==> src/rtl/ssd_decoder_if.sv <==
// rtl/ssd_decoder_if.sv - display-line inputs and decoded-frame outputs of the seven-segment decoder
interface ssd_decoder_if;
    logic [6:0] i_seg;
    logic       i_seg_sel;
    logic [7:0] o_data;
    logic       o_valid;
    logic       o_error;
    logic       o_timeout;

    modport master (
        output i_seg,
        output i_seg_sel,
        input  o_data,
        input  o_valid,
        input  o_error,
        input  o_timeout
    );

    modport slave (
        input  i_seg,
        input  i_seg_sel,
        output o_data,
        output o_valid,
        output o_error,
        output o_timeout
    );
endinterface

==> src/rtl/ssd_decoder.sv <==
// rtl/ssd_decoder.sv - samples a 2-digit multiplexed seven-segment display and rebuilds the byte
module ssd_decoder #(
    parameter int STABLE_CYCLES   = 1024,
    parameter int TIMEOUT_CYCLES  = 2**22,
    parameter bit SEG_ACTIVE_HIGH = 1'b1,
    parameter bit SEL_LOW_IS_LSD  = 1'b1
) (
    input  logic         i_clock,
    input  logic         i_reset_n,
    ssd_decoder_if.slave bus
);
    localparam int SW = $clog2(STABLE_CYCLES + 1);
    localparam int TW = $clog2(TIMEOUT_CYCLES);
    localparam logic [SW-1:0] STB_LAST = SW'(STABLE_CYCLES - 1);
    localparam logic [SW-1:0] STB_SAT  = SW'(STABLE_CYCLES);
    localparam logic [TW-1:0] TMO_LAST = TW'(TIMEOUT_CYCLES - 1);
    localparam logic [6:0]    SEG_INV  = SEG_ACTIVE_HIGH ? 7'h00 : 7'h7F;

    typedef enum logic [1:0] {
        IDLE    = 2'd0,
        GOT_ONE = 2'd1,
        EMIT    = 2'd2
    } state_t;

    logic [7:0]    meta_vec;
    logic [7:0]    sync_vec;
    logic [7:0]    prev_vec;
    logic [SW-1:0] stable_cnt;
    logic          strobe;
    logic          stable_sel;
    logic [6:0]    stable_seg;
    logic [3:0]    dec_nibble;
    logic          dec_error;
    state_t        state;
    logic          held_sel;
    logic [3:0]    held_nibble;
    logic          held_error;
    logic [TW-1:0] tmo_cnt;

    // Two-flop synchronizer on {sel, segments}; raw polarity is kept so change detection is polarity-neutral
    always_ff @(posedge i_clock or negedge i_reset_n) begin
        if (!i_reset_n) begin
            meta_vec <= '0;
            sync_vec <= '0;
        end else begin
            meta_vec <= {bus.i_seg_sel, bus.i_seg};
            sync_vec <= meta_vec;
        end
    end

    // Count cycles the synchronized vector has stayed put; saturating one past the strobe point gives a single strobe
    always_ff @(posedge i_clock or negedge i_reset_n) begin
        if (!i_reset_n) begin
            prev_vec   <= '0;
            stable_cnt <= '0;
        end else begin
            prev_vec <= sync_vec;
            if (sync_vec != prev_vec) begin
                stable_cnt <= '0;
            end else if (stable_cnt != STB_SAT) begin
                stable_cnt <= stable_cnt + 1'b1;
            end
        end
    end

    // prev_vec holds the value that was stable throughout the counted run, so it is the one decoded
    assign strobe     = (stable_cnt == STB_LAST);
    assign stable_sel = prev_vec[7];
    assign stable_seg = prev_vec[6:0] ^ SEG_INV;

    // Segment pattern (gfedcba) to hex nibble; blanks and unknown shapes flag an error
    always_comb begin
        dec_nibble = 4'h0;
        dec_error  = 1'b0;
        case (stable_seg)
            7'h3F: dec_nibble = 4'h0;
            7'h06: dec_nibble = 4'h1;
            7'h5B: dec_nibble = 4'h2;
            7'h4F: dec_nibble = 4'h3;
            7'h66: dec_nibble = 4'h4;
            7'h6D: dec_nibble = 4'h5;
            7'h7D: dec_nibble = 4'h6;
            7'h07: dec_nibble = 4'h7;
            7'h7F: dec_nibble = 4'h8;
            7'h6F: dec_nibble = 4'h9;
            7'h77: dec_nibble = 4'hA;
            7'h7C: dec_nibble = 4'hB;
            7'h39: dec_nibble = 4'hC;
            7'h5E: dec_nibble = 4'hD;
            7'h79: dec_nibble = 4'hE;
            7'h71: dec_nibble = 4'hF;
            default: dec_error = 1'b1;
        endcase
    end

    // Frame assembly: hold one digit until a digit with the other select arrives, then emit both for one cycle
    always_ff @(posedge i_clock or negedge i_reset_n) begin
        if (!i_reset_n) begin
            state       <= IDLE;
            held_sel    <= 1'b0;
            held_nibble <= 4'h0;
            held_error  <= 1'b0;
            bus.o_data  <= 8'h00;
            bus.o_valid <= 1'b0;
            bus.o_error <= 1'b0;
        end else begin
            case (state)
                IDLE: begin
                    bus.o_valid <= 1'b0;
                    if (strobe) begin
                        held_sel    <= stable_sel;
                        held_nibble <= dec_nibble;
                        held_error  <= dec_error;
                        state       <= GOT_ONE;
                    end
                end
                GOT_ONE: begin
                    bus.o_valid <= 1'b0;
                    if (strobe) begin
                        if (stable_sel == held_sel) begin
                            held_nibble <= dec_nibble;
                            held_error  <= dec_error;
                        end else begin
                            if (stable_sel == SEL_LOW_IS_LSD) begin
                                bus.o_data <= {dec_nibble, held_nibble};
                            end else begin
                                bus.o_data <= {held_nibble, dec_nibble};
                            end
                            bus.o_error <= held_error | dec_error;
                            bus.o_valid <= 1'b1;
                            state       <= EMIT;
                        end
                    end
                end
                EMIT: begin
                    bus.o_valid <= 1'b0;
                    state       <= IDLE;
                end
                default: begin
                    bus.o_valid <= 1'b0;
                    state       <= IDLE;
                end
            endcase
        end
    end

    // Cycles since the last emitted frame, saturating at the timeout threshold
    always_ff @(posedge i_clock or negedge i_reset_n) begin
        if (!i_reset_n) begin
            tmo_cnt <= '0;
        end else if (state == EMIT) begin
            tmo_cnt <= '0;
        end else if (tmo_cnt != TMO_LAST) begin
            tmo_cnt <= tmo_cnt + 1'b1;
        end
    end

    assign bus.o_timeout = (tmo_cnt == TMO_LAST);
endmodule
==> src/flat_wrapper.sv <==
// flat-port wrapper written by rule: the top's interface ports become plain ports
module ssd_decoder_flat 
#(
    parameter int STABLE_CYCLES   = 1024,
    parameter int TIMEOUT_CYCLES  = 2**22,
    parameter bit SEG_ACTIVE_HIGH = 1'b1,
    parameter bit SEL_LOW_IS_LSD  = 1'b1
)
  (i_clock, i_reset_n, bus_i_seg, bus_i_seg_sel, bus_o_data, bus_o_valid, bus_o_error, bus_o_timeout);
  ssd_decoder_if bus_i ();
  input  logic i_clock;
  input  logic i_reset_n;
  input wire logic [$bits(bus_i.i_seg)-1:0] bus_i_seg;
  input wire logic [$bits(bus_i.i_seg_sel)-1:0] bus_i_seg_sel;
  output wire logic [$bits(bus_i.o_data)-1:0] bus_o_data;
  output wire logic [$bits(bus_i.o_valid)-1:0] bus_o_valid;
  output wire logic [$bits(bus_i.o_error)-1:0] bus_o_error;
  output wire logic [$bits(bus_i.o_timeout)-1:0] bus_o_timeout;
  assign bus_i.i_seg = bus_i_seg;
  assign bus_i.i_seg_sel = bus_i_seg_sel;
  assign bus_o_data = bus_i.o_data;
  assign bus_o_valid = bus_i.o_valid;
  assign bus_o_error = bus_i.o_error;
  assign bus_o_timeout = bus_i.o_timeout;
  ssd_decoder #(.STABLE_CYCLES(STABLE_CYCLES), .TIMEOUT_CYCLES(TIMEOUT_CYCLES), .SEG_ACTIVE_HIGH(SEG_ACTIVE_HIGH), .SEL_LOW_IS_LSD(SEL_LOW_IS_LSD)) u_core (.i_clock(i_clock), .i_reset_n(i_reset_n), .bus(bus_i));
endmodule
==> config.mk <==
export PLATFORM = asap7
export DESIGN_NAME = ssd_decoder_flat
export DESIGN_NICKNAME = d
export VERILOG_FILES = /design/src/rtl/ssd_decoder_if.sv /design/src/rtl/ssd_decoder.sv /design/src/flat_wrapper.sv
export SDC_FILE = /design/constraint.sdc
export NUM_CORES = 1
export LEC_CHECK = 0
export BUFFER_PORTS_ARGS = -buffer_cell BUFx2_ASAP7_75t_R
export CAP_MARGIN = 0
export CORE_AREA = 1 1 13.4 13.6
export CORNER = TC
export DETAILED_ROUTE_END_ITERATION = 8
export DIE_AREA = 0 0 14.4 14.6
export REMOVE_ABC_BUFFERS = 1
export SETUP_SLACK_MARGIN = 40.0
export SLEW_MARGIN = 15
export SYNTH_ARGS = -nofsm -noshare
export SYNTH_HDL_FRONTEND = slang
export SYNTH_SLANG_ARGS = --single-unit
export TNS_END_PERCENT = 1
==> constraint.sdc <==
# times in ps, capacitances in fF
create_clock -name i_clock -period 320 [get_ports i_clock]
set_clock_uncertainty 15 [all_clocks]
set_input_delay 0 -clock i_clock [delete_from_list [all_inputs] [get_ports i_clock]]
set_output_delay 0 -clock i_clock [all_outputs]
set_load 1 [all_outputs]
==> asap7_excerpts/config.mk <==
# Excerpt of asap7/config.mk
# A value set with ?= is a default, which the design's own settings replace.
export DONT_USE_CELLS          = *x1p*_ASAP7* *xp*_ASAP7*
export DONT_USE_CELLS          += SDF* ICG*
export PLACE_DENSITY ?= 0.60
export MIN_ROUTING_LAYER       ?= M2
export MIN_CLK_ROUTING_LAYER   ?= M4
export MAX_ROUTING_LAYER       ?= M7
==> asap7_excerpts/tech.lef <==
# Excerpt of asap7/lef/asap7_tech_1x_201209.lef
LAYER M1
  TYPE ROUTING ;
  DIRECTION VERTICAL ;
  PITCH 0.036 ;
  WIDTH 0.018 ;
END M1
LAYER M2
  TYPE ROUTING ;
  DIRECTION HORIZONTAL ;
  WIDTH 0.018 ;
  PITCH 0.045 0.036 ;
END M2
LAYER M3
  TYPE ROUTING ;
  DIRECTION VERTICAL ;
  PITCH 0.036 ;
  WIDTH 0.018 ;
END M3
LAYER M4
  TYPE ROUTING ;
  DIRECTION HORIZONTAL ;
  PITCH 0.048 ;
  WIDTH 0.024 ;
END M4
LAYER M5
  TYPE ROUTING ;
  DIRECTION VERTICAL ;
  PITCH 0.048 ;
  WIDTH 0.024 ;
END M5
LAYER M6
  TYPE ROUTING ;
  DIRECTION HORIZONTAL ;
  PITCH 0.064 ;
  WIDTH 0.032 ;
END M6
LAYER M7
  TYPE ROUTING ;
  DIRECTION VERTICAL ;
  PITCH 0.064 ;
  WIDTH 0.032 ;
  TYPE ROUTING ;
  DIRECTION VERTICAL ;
END M7
# Excerpt of asap7/lef/asap7sc7p5t_28_R_1x_220121a.lef
SITE asap7sc7p5t
  CLASS CORE ;
  SIZE 0.054 BY 0.270 ;
END asap7sc7p5t
==> asap7_excerpts/setRC.tcl <==
# Excerpt of asap7/setRC.tcl
# Resistance in kohm and capacitance in fF, per um of wire. Final timing uses extracted values instead.
set_layer_rc -layer M2 -resistance 4.62311E-02 -capacitance 1.84542E-01
set_layer_rc -layer M3 -resistance 3.63251E-02 -capacitance 1.53955E-01
set_layer_rc -layer M4 -resistance 2.03083E-02 -capacitance 1.89434E-01
set_layer_rc -layer M5 -resistance 1.93005E-02 -capacitance 1.71593E-01
set_layer_rc -layer M6 -resistance 1.18619E-02 -capacitance 1.76146E-01
set_layer_rc -layer M7 -resistance 1.25311E-02 -capacitance 1.47030E-01
set_wire_rc -signal -resistance 3.23151E-02 -capacitance 1.73323E-01
set_wire_rc -clock -resistance 5.13971E-02 -capacitance 1.44549E-01
==> asap7_excerpts/cells.lib <==
/* Excerpt of the cell library that the flow read, with its values unchanged. Cells: for some kinds
   of gate, the type with the most total area after synthesis (run 1). It also covers part of the
   worst setup path after synthesis (run 1). Delay tables are given for some arcs of that path, cut
   to the rows and columns near its slews and loads. Of an arc's conditions, only those that set its
   delay on the path are kept. The other tables are samples, cut to their first index points. All
   files have the units and conditions of the first. Other cells, attributes and tables are omitted.
   */
/* asap7/lib/NLDM/asap7sc7p5t_AO_RVT_TT_nldm_211120.lib.gz */
library (asap7sc7p5t_AO_RVT_TT_nldm_211120) {
  delay_model : table_lookup;
  capacitive_load_unit (1,ff);
  leakage_power_unit : "1pW";
  time_unit : "1ps";
  voltage_unit : "1V";
  nom_temperature : 25;
  nom_voltage : 0.7;
  operating_conditions (PVT_0P7V_25C) {
    process : 1;
    temperature : 25;
    voltage : 0.7;
  }
  cell (AO21x1_ASAP7_75t_R) {
    area : 0.08748;
    leakage_power () {
      value : 121.333;
    }
    pin (Y) {
      direction : output;
      function : "(A1 * A2) + (B)";
      max_capacitance : 46.08;
    }
    pin (A1) {
      direction : input;
      capacitance : 0.556025;
    }
    pin (A2) {
      direction : input;
      capacitance : 0.57002;
    }
    pin (B) {
      direction : input;
      capacitance : 0.570737;
    }
  }
}
/* asap7/lib/NLDM/asap7sc7p5t_INVBUF_RVT_TT_nldm_220122.lib.gz */
library (asap7sc7p5t_INVBUF_RVT_TT_nldm_211120) {
  lu_table_template (delay_template_7x7_x1) {
    variable_1 : input_net_transition;
    variable_2 : total_output_net_capacitance;
  }
  cell (BUFx6f_ASAP7_75t_R) {
    area : 0.1458;
    pin (Y) {
      direction : output;
      function : "A";
      max_capacitance : 184.32;
      timing () {
        related_pin : "A";
        timing_sense : positive_unate;
        timing_type : combinational;
        cell_fall (delay_template_7x7_x1) {
          index_1 ("10, 20");
          index_2 ("5.76, 11.52");
          values ( \
            "19.9362, 23.7036", \
            "23.4789, 27.2467" \
          );
        }
      }
    }
    pin (A) {
      direction : input;
      capacitance : 1.20287;
    }
  }
  cell (INVx1_ASAP7_75t_R) {
    area : 0.04374;
    leakage_power () {
      value : 51.1588;
    }
    pin (Y) {
      direction : output;
      function : "!A";
      max_capacitance : 46.08;
    }
    pin (A) {
      direction : input;
      capacitance : 0.619928;
    }
  }
}
/* asap7/lib/NLDM/asap7sc7p5t_SEQ_RVT_TT_nldm_220123.lib */
library (asap7sc7p5t_SEQ_RVT_TT_nldm_220123) {
  lu_table_template (delay_template_7x7) {
    variable_1 : input_net_transition;
    variable_2 : total_output_net_capacitance;
  }
  power_lut_template (passive_power_template_7x1) {
    variable_1 : input_transition_time;
  }
  cell (DFFASRHQNx1_ASAP7_75t_R) {
    area : 0.37908;
    leakage_power () {
      value : 288.555;
    }
    pin (QN) {
      direction : output;
      function : "IQN";
      max_capacitance : 46.08;
      timing () {
        related_pin : "CLK";
        timing_sense : non_unate;
        timing_type : rising_edge;
        cell_fall (delay_template_7x7) {
          index_1 ("5, 10");
          index_2 ("1.44, 2.88, 5.76, 11.52");
          values ( \
            "58.133, 67.2161, 80.6453, 102.26", \
            "59.8579, 68.9454, 82.3745, 103.994" \
          );
        }
      }
    }
    pin (CLK) {
      direction : input;
      capacitance : 0.462899;
      internal_power () {
        when : "(!D * !RESETN * !SETN * !QN)";
        rise_power (passive_power_template_7x1) {
          index_1 ("5, 10, 20");
          values ( \
            "0.267014, 0.264108, 0.259228" \
          );
        }
      }
    }
    pin (D) {
      direction : input;
      capacitance : 0.561679;
    }
    pin (RESETN) {
      direction : input;
      capacitance : 0.73979;
    }
    pin (SETN) {
      direction : input;
      capacitance : 1.07945;
    }
    ff (IQN,IQNN) {
      clear : "!SETN";
      clocked_on : "CLK";
      next_state : "!D";
      preset : "!RESETN";
    }
  }
}
/* asap7/lib/NLDM/asap7sc7p5t_SIMPLE_RVT_TT_nldm_211120.lib.gz */
library (asap7sc7p5t_SIMPLE_RVT_TT_nldm_211120) {
  lu_table_template (delay_template_7x7_x1) {
    variable_1 : input_net_transition;
    variable_2 : total_output_net_capacitance;
  }
  power_lut_template (power_template_7x7_x1) {
    variable_1 : input_transition_time;
    variable_2 : total_output_net_capacitance;
  }
  cell (AND2x4_ASAP7_75t_R) {
    area : 0.1458;
    pin (Y) {
      direction : output;
      function : "(A * B)";
      max_capacitance : 184.32;
      timing () {
        related_pin : "B";
        timing_sense : positive_unate;
        timing_type : combinational;
        cell_rise (delay_template_7x7_x1) {
          index_1 ("10, 20");
          index_2 ("2.88, 5.76");
          values ( \
            "20.1789, 23.7591", \
            "23.3771, 26.9482" \
          );
        }
      }
    }
    pin (A) {
      direction : input;
      capacitance : 1.02282;
    }
    pin (B) {
      direction : input;
      capacitance : 0.986417;
    }
  }
  cell (OR3x1_ASAP7_75t_R) {
    area : 0.08748;
    leakage_power () {
      value : 98.7865;
    }
    pin (Y) {
      direction : output;
      function : "(A) + (B) + (C)";
      max_capacitance : 46.08;
      timing () {
        related_pin : "B";
        timing_sense : positive_unate;
        timing_type : combinational;
        cell_fall (delay_template_7x7_x1) {
          index_1 ("20, 40");
          index_2 ("0.72, 1.44, 2.88");
          values ( \
            "30.9661, 34.5532, 40.4876", \
            "35.4464, 39.0772, 45.0603" \
          );
        }
      }
      timing () {
        related_pin : "C";
        timing_sense : positive_unate;
        timing_type : combinational;
        cell_fall (delay_template_7x7_x1) {
          index_1 ("10, 20");
          index_2 ("1.44, 2.88, 5.76");
          values ( \
            "32.6708, 38.621, 48.8835", \
            "34.7543, 40.6799, 50.9759" \
          );
        }
      }
      internal_power () {
        related_pin : "C";
        rise_power (power_template_7x7_x1) {
          index_1 ("5, 10");
          index_2 ("0.72, 1.44");
          values ( \
            "0.0965984, 0.10064", \
            "0.0930368, 0.0970033" \
          );
        }
      }
    }
    pin (A) {
      direction : input;
      capacitance : 0.591509;
    }
    pin (B) {
      direction : input;
      capacitance : 0.553062;
    }
    pin (C) {
      direction : input;
      capacitance : 0.553348;
    }
  }
  cell (OR4x1_ASAP7_75t_R) {
    area : 0.10206;
    pin (Y) {
      direction : output;
      function : "(A) + (B) + (C) + (D)";
      max_capacitance : 46.08;
      timing () {
        related_pin : "C";
        timing_sense : positive_unate;
        timing_type : combinational;
        cell_fall (delay_template_7x7_x1) {
          index_1 ("10, 20, 40");
          index_2 ("0.72, 1.44, 2.88");
          values ( \
            "37.0221, 41.0928, 47.6996", \
            "39.0437, 43.1296, 49.7185", \
            "42.902, 46.9748, 53.553" \
          );
        }
      }
    }
    pin (A) {
      direction : input;
      capacitance : 0.596175;
    }
    pin (B) {
      direction : input;
      capacitance : 0.551855;
    }
    pin (C) {
      direction : input;
      capacitance : 0.547777;
    }
    pin (D) {
      direction : input;
      capacitance : 0.567232;
    }
  }
  cell (XNOR2x2_ASAP7_75t_R) {
    area : 0.16038;
    leakage_power () {
      value : 236.537;
    }
    pin (Y) {
      direction : output;
      function : "(A * B) + (!A * !B)";
      max_capacitance : 92.16;
    }
    pin (A) {
      direction : input;
      capacitance : 0.972655;
    }
    pin (B) {
      direction : input;
      capacitance : 0.940348;
    }
  }
  cell (XOR2x2_ASAP7_75t_R) {
    area : 0.16038;
    pin (Y) {
      direction : output;
      function : "(A * !B) + (!A * B)";
      max_capacitance : 92.16;
      timing () {
        related_pin : "B";
        timing_sense : negative_unate;
        timing_type : combinational;
        when : "A";
        cell_rise (delay_template_7x7_x1) {
          index_1 ("5, 10, 20");
          index_2 ("1.44, 2.88, 5.76");
          values ( \
            "32.5345, 36.3248, 42.84", \
            "34.2749, 38.0655, 44.5554", \
            "37.7394, 41.5295, 48.0387" \
          );
        }
      }
    }
    pin (A) {
      direction : input;
      capacitance : 0.920837;
    }
    pin (B) {
      direction : input;
      capacitance : 0.972031;
    }
  }
}
* Use of the excerpt's cells after synthesis (run 1)
** Instances and area
- DFFASRHQNx1 :: count 75, area 28.431 um^2
- OR3x1 :: count 35, area 3.062 um^2
- AO21x1 :: count 25, area 2.187 um^2
- XNOR2x2 :: count 12, area 1.925 um^2
- XOR2x2 :: count 12, area 1.925 um^2
- INVx1 :: count 39, area 1.706 um^2
- OR4x1 :: count 13, area 1.327 um^2
- AND2x4 :: count 2, area 0.292 um^2
- BUFx6f :: count 2, area 0.292 um^2
- types not in the excerpt (23) :: count 130, area 12.714 um^2
- total :: count 345, area 53.859 um^2

* Slew, load and delay along the worst setup path after synthesis (run 1)
Ideal clock, no wire load.
** Start of the path
- Path type :: register to register
- Launch clock arrival :: 0.0 ps
** Arc by arc
- DFFASRHQNx1 :: timing arc CLK -> QN, edges rise -> fall, slew at the input 0.0 ps, fanout 5, load capacitance 3.59 fF, cell delay 68.8 ps
- OR4x2 :: timing arc D -> Y, edges fall -> fall, slew at the input 42.7 ps, fanout 5, load capacitance 3.13 fF, cell delay 57.4 ps
- OR3x1 :: timing arc B -> Y, edges fall -> fall, slew at the input 23.5 ps, fanout 1, load capacitance 1.20 fF, cell delay 34.2 ps
- BUFx6f :: timing arc A -> Y, edges fall -> fall, slew at the input 15.5 ps, fanout 7, load capacitance 6.67 fF, cell delay 22.5 ps
- OR3x1 :: timing arc C -> Y, edges fall -> fall, slew at the input 12.3 ps, fanout 4, load capacitance 2.55 fF, cell delay 37.8 ps
- OR4x1 :: timing arc C -> Y, edges fall -> fall, slew at the input 24.5 ps, fanout 2, load capacitance 1.50 fF, cell delay 44.3 ps
- XOR2x2 :: timing arc B -> Y, edges fall -> rise, slew at the input 19.8 ps, fanout 1, load capacitance 0.99 fF, cell delay 36.5 ps
- AND2x4 :: timing arc B -> Y, edges rise -> rise, slew at the input 10.9 ps, fanout 1, load capacitance 0.56 fF, cell delay 17.6 ps
** End of the path
- Arrival time :: 319.0 ps
- Data required time :: 286.5 ps
- Path slack :: -32.5 ps

==> metrics.txt, run 1 <==
CP cell instances=OR4x2 -> OR3x2 -> OR3x1 -> OR4x1 -> XOR2x2 -> AND2x4; DRT Pass-1 Iters=4; Compound-Gate Fraction of Synth Area=between 10% and 20%; drt first-iter violations=96; Syn Inst Count=345; Slew Viols, Final=0; Total GRT Usage=approximately 5.8%; TritonCTS buffer count=9; endpoint class of the critical path=register; drc violations=0; worst slew pin tran=between 100 and 150 ps; placed cells=~560; # port buffers=20; Internal=around 290 µW; Worst-Skew Late Latency=approximately 64 ps; first-pass GRT wire length=1.59 mm; most common cell in the netlist=DFFASRHQNx1; fin util=between 40% and 50%; worst vdd ir=0.00191 V; antenna viol nets, final=0; Syn Area/Cell=around 0.16 µm²; gpl congestion=approximately 0.57; Seq/Total Area, Yosys=between 50% and 60%; Hold Fails Final Rpt=0; HPWL Detailed=about 630 µm; largest family of logic cells by synthesized area=simple AND/OR/NAND/NOR gates; IO Count=21; Psw=around 130 µW; Yosys cell types=32; via count=roughly 3700; LEAKAGE=about 0.058 µW; final period utilization=98.4%; largest net degree at the start of global routing=52; Synth area leader=DFFASRHQNx1; total congestion overflow=0; TritonCTS clock tree=done; unrepaired setup endpoints after global routing=yes; Hold/Removal Path Class=primary input to register; Yosys top cell area share=between 50% and 60%; critical-path cell with the highest stage delay=DFFASRHQNx1; critical-path maximum fanout=5; Worst EP required=351 ps; FILL cells=about 790; Ys Warns=1; slew margin rel.=66.4%; Routed Wire Length=just over 900 µm; Non-Filler Instances=roughly 630; adder-cell share of the synthesized area=0%; Simple-Gate Fraction of Synth Area=a little under a quarter; clk buf depth=2; Seq pwr share=43.7%; final setup margin=around 5.3 ps; top post-synthesis cells by area=DFFASRHQNx1 (53%), OR3x1 (5.7%), AO21x1 (4.1%), XNOR2x2 (3.6%), XOR2x2 (3.6%); Sw Share=31.3%; clock sink total=75; Die ar.=between 200 and 250 µm²; XOR/XNOR share of the synthesized area=under 10%; H-tree depth=3; CP Data Arrival Time=approximately 350 ps; ys async rst share=100%; post-layout minimum cycle time=around 310 ps; Setup TNS=0 ps; Core Region=between 150 and 200 µm²; max incr delay on CP=~64 ps; dominant synthesized flop cell=DFFASRHQNx1; Yosys reg bits=75; number of global-route vias before repair=3599; Clock transition at path regs=roughly 24 ps; # diodes=0; Worst Setup Path Type=register to register; Std-Cell Rows=between 40 and 50; WL/cell=between 1 and 1.5 µm; Gate power share=11.2%; Final Setup Violations=0; Via density=approximately 6; Die H=between 10 and 15 µm; Initial Utilization=a little over a third; Startpoint Class=register; share of cells above drive strength 1=between 30% and 40%; commonest cells in the netlist=DFFASRHQNx1 (75), INVx1 (39), OR3x1 (35); status=finished clean; worst slack, placed=4.09 ps; Clk pwr share=a little under half; fin nets=roughly 550; pwr dens=just under 6000 nW/µm²; max-capacitance violation count=0; Chip Width=approximately 14 µm; CTS Root Cell=BUFx4; hold_ws=between 4 and 5 ps; Area Overhead vs Synth=30.7%; Synth Cell Area=approximately 54 µm²; fmax=3180 MHz
## final timing paths
path,slack [ps],depth (start not counted),start,end
worst max-delay path,5,6,u_core.tmo_cnt[0]$_DFFE_PN0P_,u_core.tmo_cnt[13]$_DFFE_PN0P_
worst min-delay path,4,6,bus_i_seg_sel,u_core.meta_vec[7]$_DFF_PN0_
worst max register to register,5,6,u_core.tmo_cnt[0]$_DFFE_PN0P_,u_core.tmo_cnt[13]$_DFFE_PN0P_
worst min register to register,31,1,u_core.meta_vec[6]$_DFF_PN0_,u_core.sync_vec[6]$_DFF_PN0_
max in group asynchronous,245,6,i_reset_n,u_core.meta_vec[0]$_DFF_PN0_
min in group asynchronous,6,6,i_reset_n,u_core.held_nibble[2]$_DFFE_PN0P_
## per-layer routing
layer  track usage (%)  routed length (µm)  vias up
M1                   -                   -     1471
M2                12.3                 365     2091
M3                11.9                 469      113
M4                1.96                  58       17
M5                2.00                  18        0
M6                   0                   0        0
M7                   0                   0        -
## sequential cells by signal, indices dropped and copies added (netlist names)
name                count
u_core.tmo_cnt         22
u_core.stable_cnt      11
u_core.bus.o_data       8
u_core.meta_vec         8
u_core.prev_vec         8
u_core.sync_vec         8
u_core.held_nibble      4
u_core.state            2
u_core.bus.o_error      1
u_core.bus.o_valid      1
u_core.held_error       1
u_core.held_sel         1
## power groups by stage
stage | combinational [µW] | sequential, µW | clock [µW]
5_1_grt | 49.4 | 182 | 201
3_3_place_gp | 34.9 | 187 | 0
3_5_place_dp | 35.3 | 187 | 0
4_1_cts | 45.4 | 182 | 192
6_report | 46.5 | 182 | 188
2_1_floorplan | 19.9 | 190 | 0
## metrics by stage
stage | area [µm²] | total power [µW]
6_report | 70.4 | 416
3_3_place_gp | 64.2 | 222
3_5_place_dp | 64.2 | 223
5_1_grt | 70.4 | 433
4_1_cts | 70.0 | 419
2_1_floorplan | 55.8 | 210
## worst max-delay path: cells and delay by family (launching register included)
| family | cells | cell delay [ps] |
|---|---|---|
| xor+xnor | 1 | 36 |
| flops | 1 | 64 |
| simple gates | 5 | 182 |
## cell families (layout without fill, tap and decap cells)
family | after synthesis | after routing
AND/OR/NAND/NOR | 128 | 128
flip-flops | 75 | 75
AO/OA/AOI/OAI | 62 | 62
buffers and inverters | 55 | 177
XOR/XNOR | 24 | 24
other | 1 | 75
## area by class of cell
class | instances | area (µm²) | share of cell area, %
repair buffers | 121 | 9.80 | 13.9
clock buffers | 12 | 1.40 | 1.99
flip-flops and latches | 75 | 28.4 | 40.4
tie cells | 75 | 3.28 | 4.66
inverters | 40 | 1.81 | 2.57
well taps | 92 | 2.68 | 3.81
multi-input cells | 214 | 22.6 | 32.1
clock inverters | 4 | 0.379 | 0.538
## what timing repair did
item,in CTS,in global routing
hold endpoints to repair,53,1
gates cloned,0,0
setup endpoints to repair,39,46
hold buffers,50,1
pin swaps,5,17
resized for setup,4,10
setup buffers,3,0
## placed cells by master (no fill, tap or decap), types with 5 or more instances in the layout
master / instances
AND2x2: 7
AND2x4: 5
AND3x1: 16
AND4x1: 9
AO21x1: 25
AOI21x1: 6
BUFx2: 71
BUFx3: 47
BUFx4: 9
DFFASRHQNx1: 75
INVx1: 37
NAND2x1: 17
NOR2x1: 5
OA21x2: 12
OAI21x1: 13
OR2x2: 10
OR3x1: 33
OR4x1: 13
TIEHIx1: 75
XNOR2x2: 12
XOR2x2: 12
(Power assumes the default switching activity.)
==> inputs of run 2 (changes only) <==
Clock period 320 ps to 270 ps, I/O delays scaled along.
==> metrics.txt, run 2 (synthesized netlist as in run 1, its figures left out) <==
most flop-heavy register=u_core.tmo_cnt; Worst Setup Path Type=register to register; Final Setup Violations=42 (+42); antenna viol nets, final=0 (unchanged); failing checks=setup timing; CP most frequent cell=OR3x1; TritonCTS clock tree=done; gpl congestion=0.545 (-4.3%); Largest regs=u_core.tmo_cnt: 22 flops, u_core.stable_cnt: 11 flops; Worst EP required=300 ps (-51 ps); total congestion overflow=0 (unchanged); cell family with most CP delay=simple AND/OR/NAND/NOR gates; Startpoint Class=register; endpoint class of the critical path=register; H-tree depth=3 (unchanged); max-capacitance violation count=0 (unchanged); Sw Share=30.7% (-0.51 points); pwr dens=6590 nW/µm² (+12%); first-pass GRT wire length=1.55 mm (-2.6%); Hold Fails Final Rpt=0 (unchanged); largest net degree at the start of global routing=76 (+46%); Setup TNS=-1091 ps (-1091 ps); Multi-input gate area=22.6 µm² (-0.32%); fmax=3170 MHz (-0.23%); fin util=47.2% (+1.3 points); HPWL Detailed=642 µm (+1.3%); number of global-route vias before repair=3597 (-0.056%); sequential cell area=28.4 µm² (unchanged); status=finished with violations; Chip Width=14.4 µm (unchanged); drt first-iter violations=70 (-27%); most used cells in the layout excluding fill and tap cells=DFFASRHQNx1 (75), TIEHIx1 (75), BUFx3 (70); # diodes=0 (unchanged); Gate power share=11.7% (+0.5 points); Hold/Removal Path Class=primary input to asynchronous set/reset pin; clk buf depth=2 (unchanged); slew margin rel.=58.2% (-8.2 points); drc violations=0 (unchanged); CP cell instances=OR4x2 -> OR3x1 -> OR3x1 -> BUFx3 -> OR3x1 -> NAND2x1 -> AND3x2; Core Region=154 µm² (unchanged); # port buffers=20 (unchanged); Routed Wire Length=917 µm (+0.66%); Die ar.=210 µm² (unchanged); LEAKAGE=0.0630 µW (+9.2%); Internal=331 µW (+16%); CP bufs+invs=1 (+1); final setup margin=-45.5 ps (-50.7 ps); TritonCTS buffer count=9 (unchanged); Slew Viols, Final=0 (unchanged); WL/cell=1.40 µm (-2.4%); IO Count=21 (unchanged); Std-Cell Rows=46 (unchanged); Total GRT Usage=5.58% (-0.19 points); Die H=14.6 µm (unchanged); Initial Utilization=35.1% (unchanged); unrepaired setup endpoints after global routing=yes; Worst-Skew Late Latency=63 ps (about the same); share of cells above drive strength 1=40.6% (+1.8 points); Via density=5.76 (-1.3%); critical-path maximum fanout=5 (unchanged); CP Data Arrival Time=345 ps (about the same); worst slew pin tran=134 ps (+26.2 ps); Psw=147 µW (+13%); post-layout minimum cycle time=315 ps (+0.714 ps); Area Overhead vs Synth=34.5%; via count=3760 (+1.8%); final period utilization=117% (+18 points); Clock transition at path regs=24 ps (about the same); DRT Pass-1 Iters=4 (unchanged); CTS Root Cell=BUFx4; FILL cells=761 (-3.4%); critical-path cell with the highest stage delay=DFFASRHQNx1; fin nets=567 (+3.8%); max incr delay on CP=63 ps (about the same); Clk pwr share=43.3% (-1.8 points); clock sink total=75 (unchanged); Seq pwr share=45.0% (+1.3 points); worst vdd ir=0.00269 V (+41%); max FFs per register=22 (unchanged); hold_ws=3.29 ps (-0.990 ps)
==> run 2: cell count changes in the layout (fill, tap and decap cells not counted), sizes merged <==
cell,change
BUF,+20
==> run 2: layout make-up <==
| class | instances | share of cell area, % |
|---|---|---|
| clock buffers | 11 | 1.79 |
| clock inverters | 4 | 0.403 |
| inverters | 40 | 2.44 |
| multi-input cells | 214 | 31.1 |
| flip-flops and latches | 75 | 39.3 |
| well taps | 92 | 3.70 |
| tie cells | 75 | 4.53 |
| repair buffers | 142 | 16.7 |
==> run 2: final timing paths <==
path | from | endpoint | slack, ps | depth (start not counted)
worst max-delay path | u_core.tmo_cnt[0]$_DFFE_PN0P_ | u_core.tmo_cnt[12]$_DFFE_PN0P_ | -45 | 7
worst min-delay path | i_reset_n | u_core.bus.o_valid$_DFF_PN0_ | 3 | 6
worst max register to register | u_core.tmo_cnt[0]$_DFFE_PN0P_ | u_core.tmo_cnt[12]$_DFFE_PN0P_ | -45 | 7
worst min register to register | u_core.meta_vec[0]$_DFF_PN0_ | u_core.sync_vec[0]$_DFF_PN0_ | 30 | 1
max in group asynchronous | i_reset_n | u_core.prev_vec[4]$_DFF_PN0_ | 188 | 6
min in group i_clock | bus_i_seg[2] | u_core.meta_vec[2]$_DFF_PN0_ | 5 | 6
==> run 2: what timing repair did <==
action                                  4_1_cts  5_1_grt
hold buffers                                 44        0
endpoints found under the setup margin       51       52
setup buffers                                 4        2
pin swaps                                    22       19
endpoints found under the hold margin        83        0
==> run 2: per-stage QoR <==
| stage | instances | instance area [µm²] | total power [µW] | setup slack [ps] |
|---|---|---|---|---|
| finish | 653 | 72.4 | 478 | -45.5 |
| global route | 653 | 72.4 | 496 | -55.9 |
| CTS | 651 | 72.2 | 482 | -46.2 |
| detailed placement | 588 | 66.6 | 266 | -45.5 |
| global placement | 588 | 66.6 | 266 | -41.3 |
| floorplan | 404 | 55.8 | 248 | -87.7 |
==> run 2: layer usage <==
layer / vias to the layer above / global-route usage (%) / routed length (µm)
M1: 1512 / - / -
M2: 2112 / 12.1 / 366
M3: 124 / 11.6 / 475
M4: 12 / 1.70 / 60
M5: 0 / 1.76 / 15
M6: 0 / 0 / 0
M7: - / 0 / 0
==> run 2: power groups by stage <==
stage	combinational, µW	sequential (µW)	clock (µW)
after floorplan	23.6	225	0
after global placement	43.9	222	0
after detailed placement	44.3	222	0
after CTS	55.3	215	211
after global routing	59.0	215	222
final	55.8	215	207
==> run 2: worst reg2reg max path: stages, from the launching register on <==
cell	delay, ps
DFFASRHQNx1	63
OR4x2	49
OR3x1	42
OR3x1	36
BUFx3	22
OR3x1	30
NAND2x1	12
AND3x2	28
==> inputs of run 3 (changes only) <==
Settings changed: CORE_AREA 1 1 13.4 13.6 to 1 1 16.9 10.8, DIE_AREA 0 0 14.4 14.6 to 0 0 17.9 11.8.
==> metrics.txt, run 3 (synthesized netlist as in run 1, its figures left out) <==
endpoint class of the critical path=register; fin nets=573 (+1.1%); pwr dens=6900 nW/µm² (+4.7%); Die H=11.8 µm (-19%); # port buffers=20 (unchanged); most flop-heavy register=u_core.tmo_cnt; Hold/Removal Path Class=primary input to register; worst slew pin tran=198 ps (+64.7 ps); WL/cell=1.56 µm (+11%); max FFs per register=22 (unchanged); worst vdd ir=0.00318 V (+18%); Area after DPL=66.2 µm² (-0.53%); Largest regs=u_core.tmo_cnt: 22 flops, u_core.stable_cnt: 11 flops; share of cells above drive strength 1=41.5% (+0.91 points); Worst-Skew Late Latency=64 ps (about the same); Core Region=154 µm² (+0.13%); most used cells in the layout excluding fill and tap cells=DFFASRHQNx1 (75), TIEHIx1 (75), BUFx2 (70); Psw=163 µW (+11%); LEAKAGE=0.0644 µW (+2.1%); Final Setup Violations=40 (-4.8%); Startpoint Class=register; Std-Cell Rows=36 (-22%); gpl congestion=0.554 (+1.5%); largest net degree at the start of global routing=75 (-1.3%); HPWL Detailed=719 µm (+12%); clock sink total=75 (unchanged); CTS Root Cell=BUFx4; Area Overhead vs Synth=35.4%; fmax=3180 MHz (+0.23%); IO Count=21 (unchanged); total congestion overflow=0 (unchanged); Via density=6.07 (+5.4%); Routed Wire Length=997 µm (+8.7%); final period utilization=117% (-0.27 points); Seq pwr share=42.7% (-2.3 points); Initial Utilization=35.0% (-0.047 points); Internal=341 µW (+3.0%); clk buf depth=2 (unchanged); Clk pwr share=45.6% (+2.3 points); critical-path maximum fanout=7 (+2); # diodes=0 (unchanged); TritonCTS buffer count=9 (unchanged); placed cells=568 (-3.4%); Pwr Total=503 µW (+5.4%); hold_ws=3.57 ps (+0.280 ps); via count=3883 (+3.3%); Clock transition at path regs=26 ps (+2 ps); drt first-iter violations=72 (+2.9%); max-capacitance violation count=0 (unchanged); H-tree depth=3 (unchanged); post-layout minimum cycle time=315 ps (-0.736 ps); Worst EP required=303 ps (+3 ps); number of global-route vias before repair=3519 (-2.2%); final setup margin=-44.7 ps (+0.736 ps); status=finished with violations; Slew Viols, Final=0 (unchanged); Non-Filler Instances=640 (-2.0%); worst slack, placed=-47.3 ps (-1.78 ps); CP Data Arrival Time=348 ps (+3 ps); final instance area=72.9 µm² (+0.68%); TritonCTS clock tree=done; Die ar.=211 µm² (+0.47%); Sw Share=32.3% (+1.6 points); Total GRT Usage=6.10% (+0.52 points); first-pass GRT wire length=1.68 mm (+8.1%); Gate power share=11.7% (about the same); Worst Setup Path Type=register to register; reg2reg setup slack=-45 ps (about the same); unrepaired setup endpoints after global routing=yes; Hold Fails Final Rpt=0 (unchanged); slew margin rel.=38.0% (-20 points); drc violations=0 (unchanged); antenna viol nets, final=0 (unchanged); Chip Width=17.9 µm (+24%); DRT Pass-1 Iters=4 (unchanged); failing checks=setup timing
[run 3: power by group through the flow]
stage,sequential (µW),clock (µW),combinational (µW)
finish,215,230,58.7
global route,215,246,62.0
CTS,215,235,57.1
detailed placement,222,0,45.7
global placement,221,0,45.3
floorplan,225,0,23.6
[run 3: path summary, 6_finish.rpt]
check	from	to	cells past startpoint
worst max register to register	u_core.tmo_cnt[0]$_DFFE_PN0P_	u_core.tmo_cnt[17]$_DFFE_PN0P_	6
worst min register to register	u_core.meta_vec[7]$_DFF_PN0_	u_core.sync_vec[7]$_DFF_PN0_	1
min in group asynchronous	i_reset_n	u_core.bus.o_data[3]$_DFFE_PN0P_	8
worst max-delay path	u_core.tmo_cnt[0]$_DFFE_PN0P_	u_core.tmo_cnt[17]$_DFFE_PN0P_	6
worst min-delay path	bus_i_seg[5]	u_core.meta_vec[5]$_DFF_PN0_	6
max in group asynchronous	i_reset_n	u_core.meta_vec[2]$_DFF_PN0_	8
[run 3: area by class of cell]
type / count / area, µm²
Inverter: 40 / 1.78
Clock inverter: 5 / 0.714
Sequential cell: 75 / 28.4
Multi-Input combinational cell: 214 / 22.6
Tie cell: 75 / 3.28
Fill cell: 769 / 80.9
Timing Repair Buffer: 148 / 12.7
Tap cell: 72 / 2.10
Clock buffer: 11 / 1.33
[run 3: metal layers]
metal,global-route usage [%],vias to the layer above,wire length (µm)
M1,-,1525,-
M2,15.9,2182,461
M3,10.7,159,440
M4,2.33,17,80
M5,1.17,0,14
M6,0,0,0
M7,0,-,0
[run 3: stage by stage]
stage | TNS [ps] | utilization [%]
global placement | -888 | 43.1
detailed placement | -968 | 43.1
finish | -1116 | 47.4
CTS | -1117 | 47.1
floorplan | -1993 | -
global route | -1400 | 47.4
[run 3: repair_timing]
| action | in CTS | in global routing |
|---|---|---|
| setup buffers | 4 | 1 |
| endpoints found under the hold margin | 83 | 4 |
| hold buffers | 47 | 4 |
| pin swaps | 28 | 18 |
| gates cloned | 0 | 0 |
| gates resized for setup | 9 | 2 |
| setup endpoints to repair | 52 | 52 |
[run 3: worst max-delay path: stages, from the launching register on]
cell and delay (ps):
DFFASRHQNx1 64, OR4x2 49, OR3x1 40, OR2x2 37, OR3x1 37, XOR2x2 37, AND2x4 18
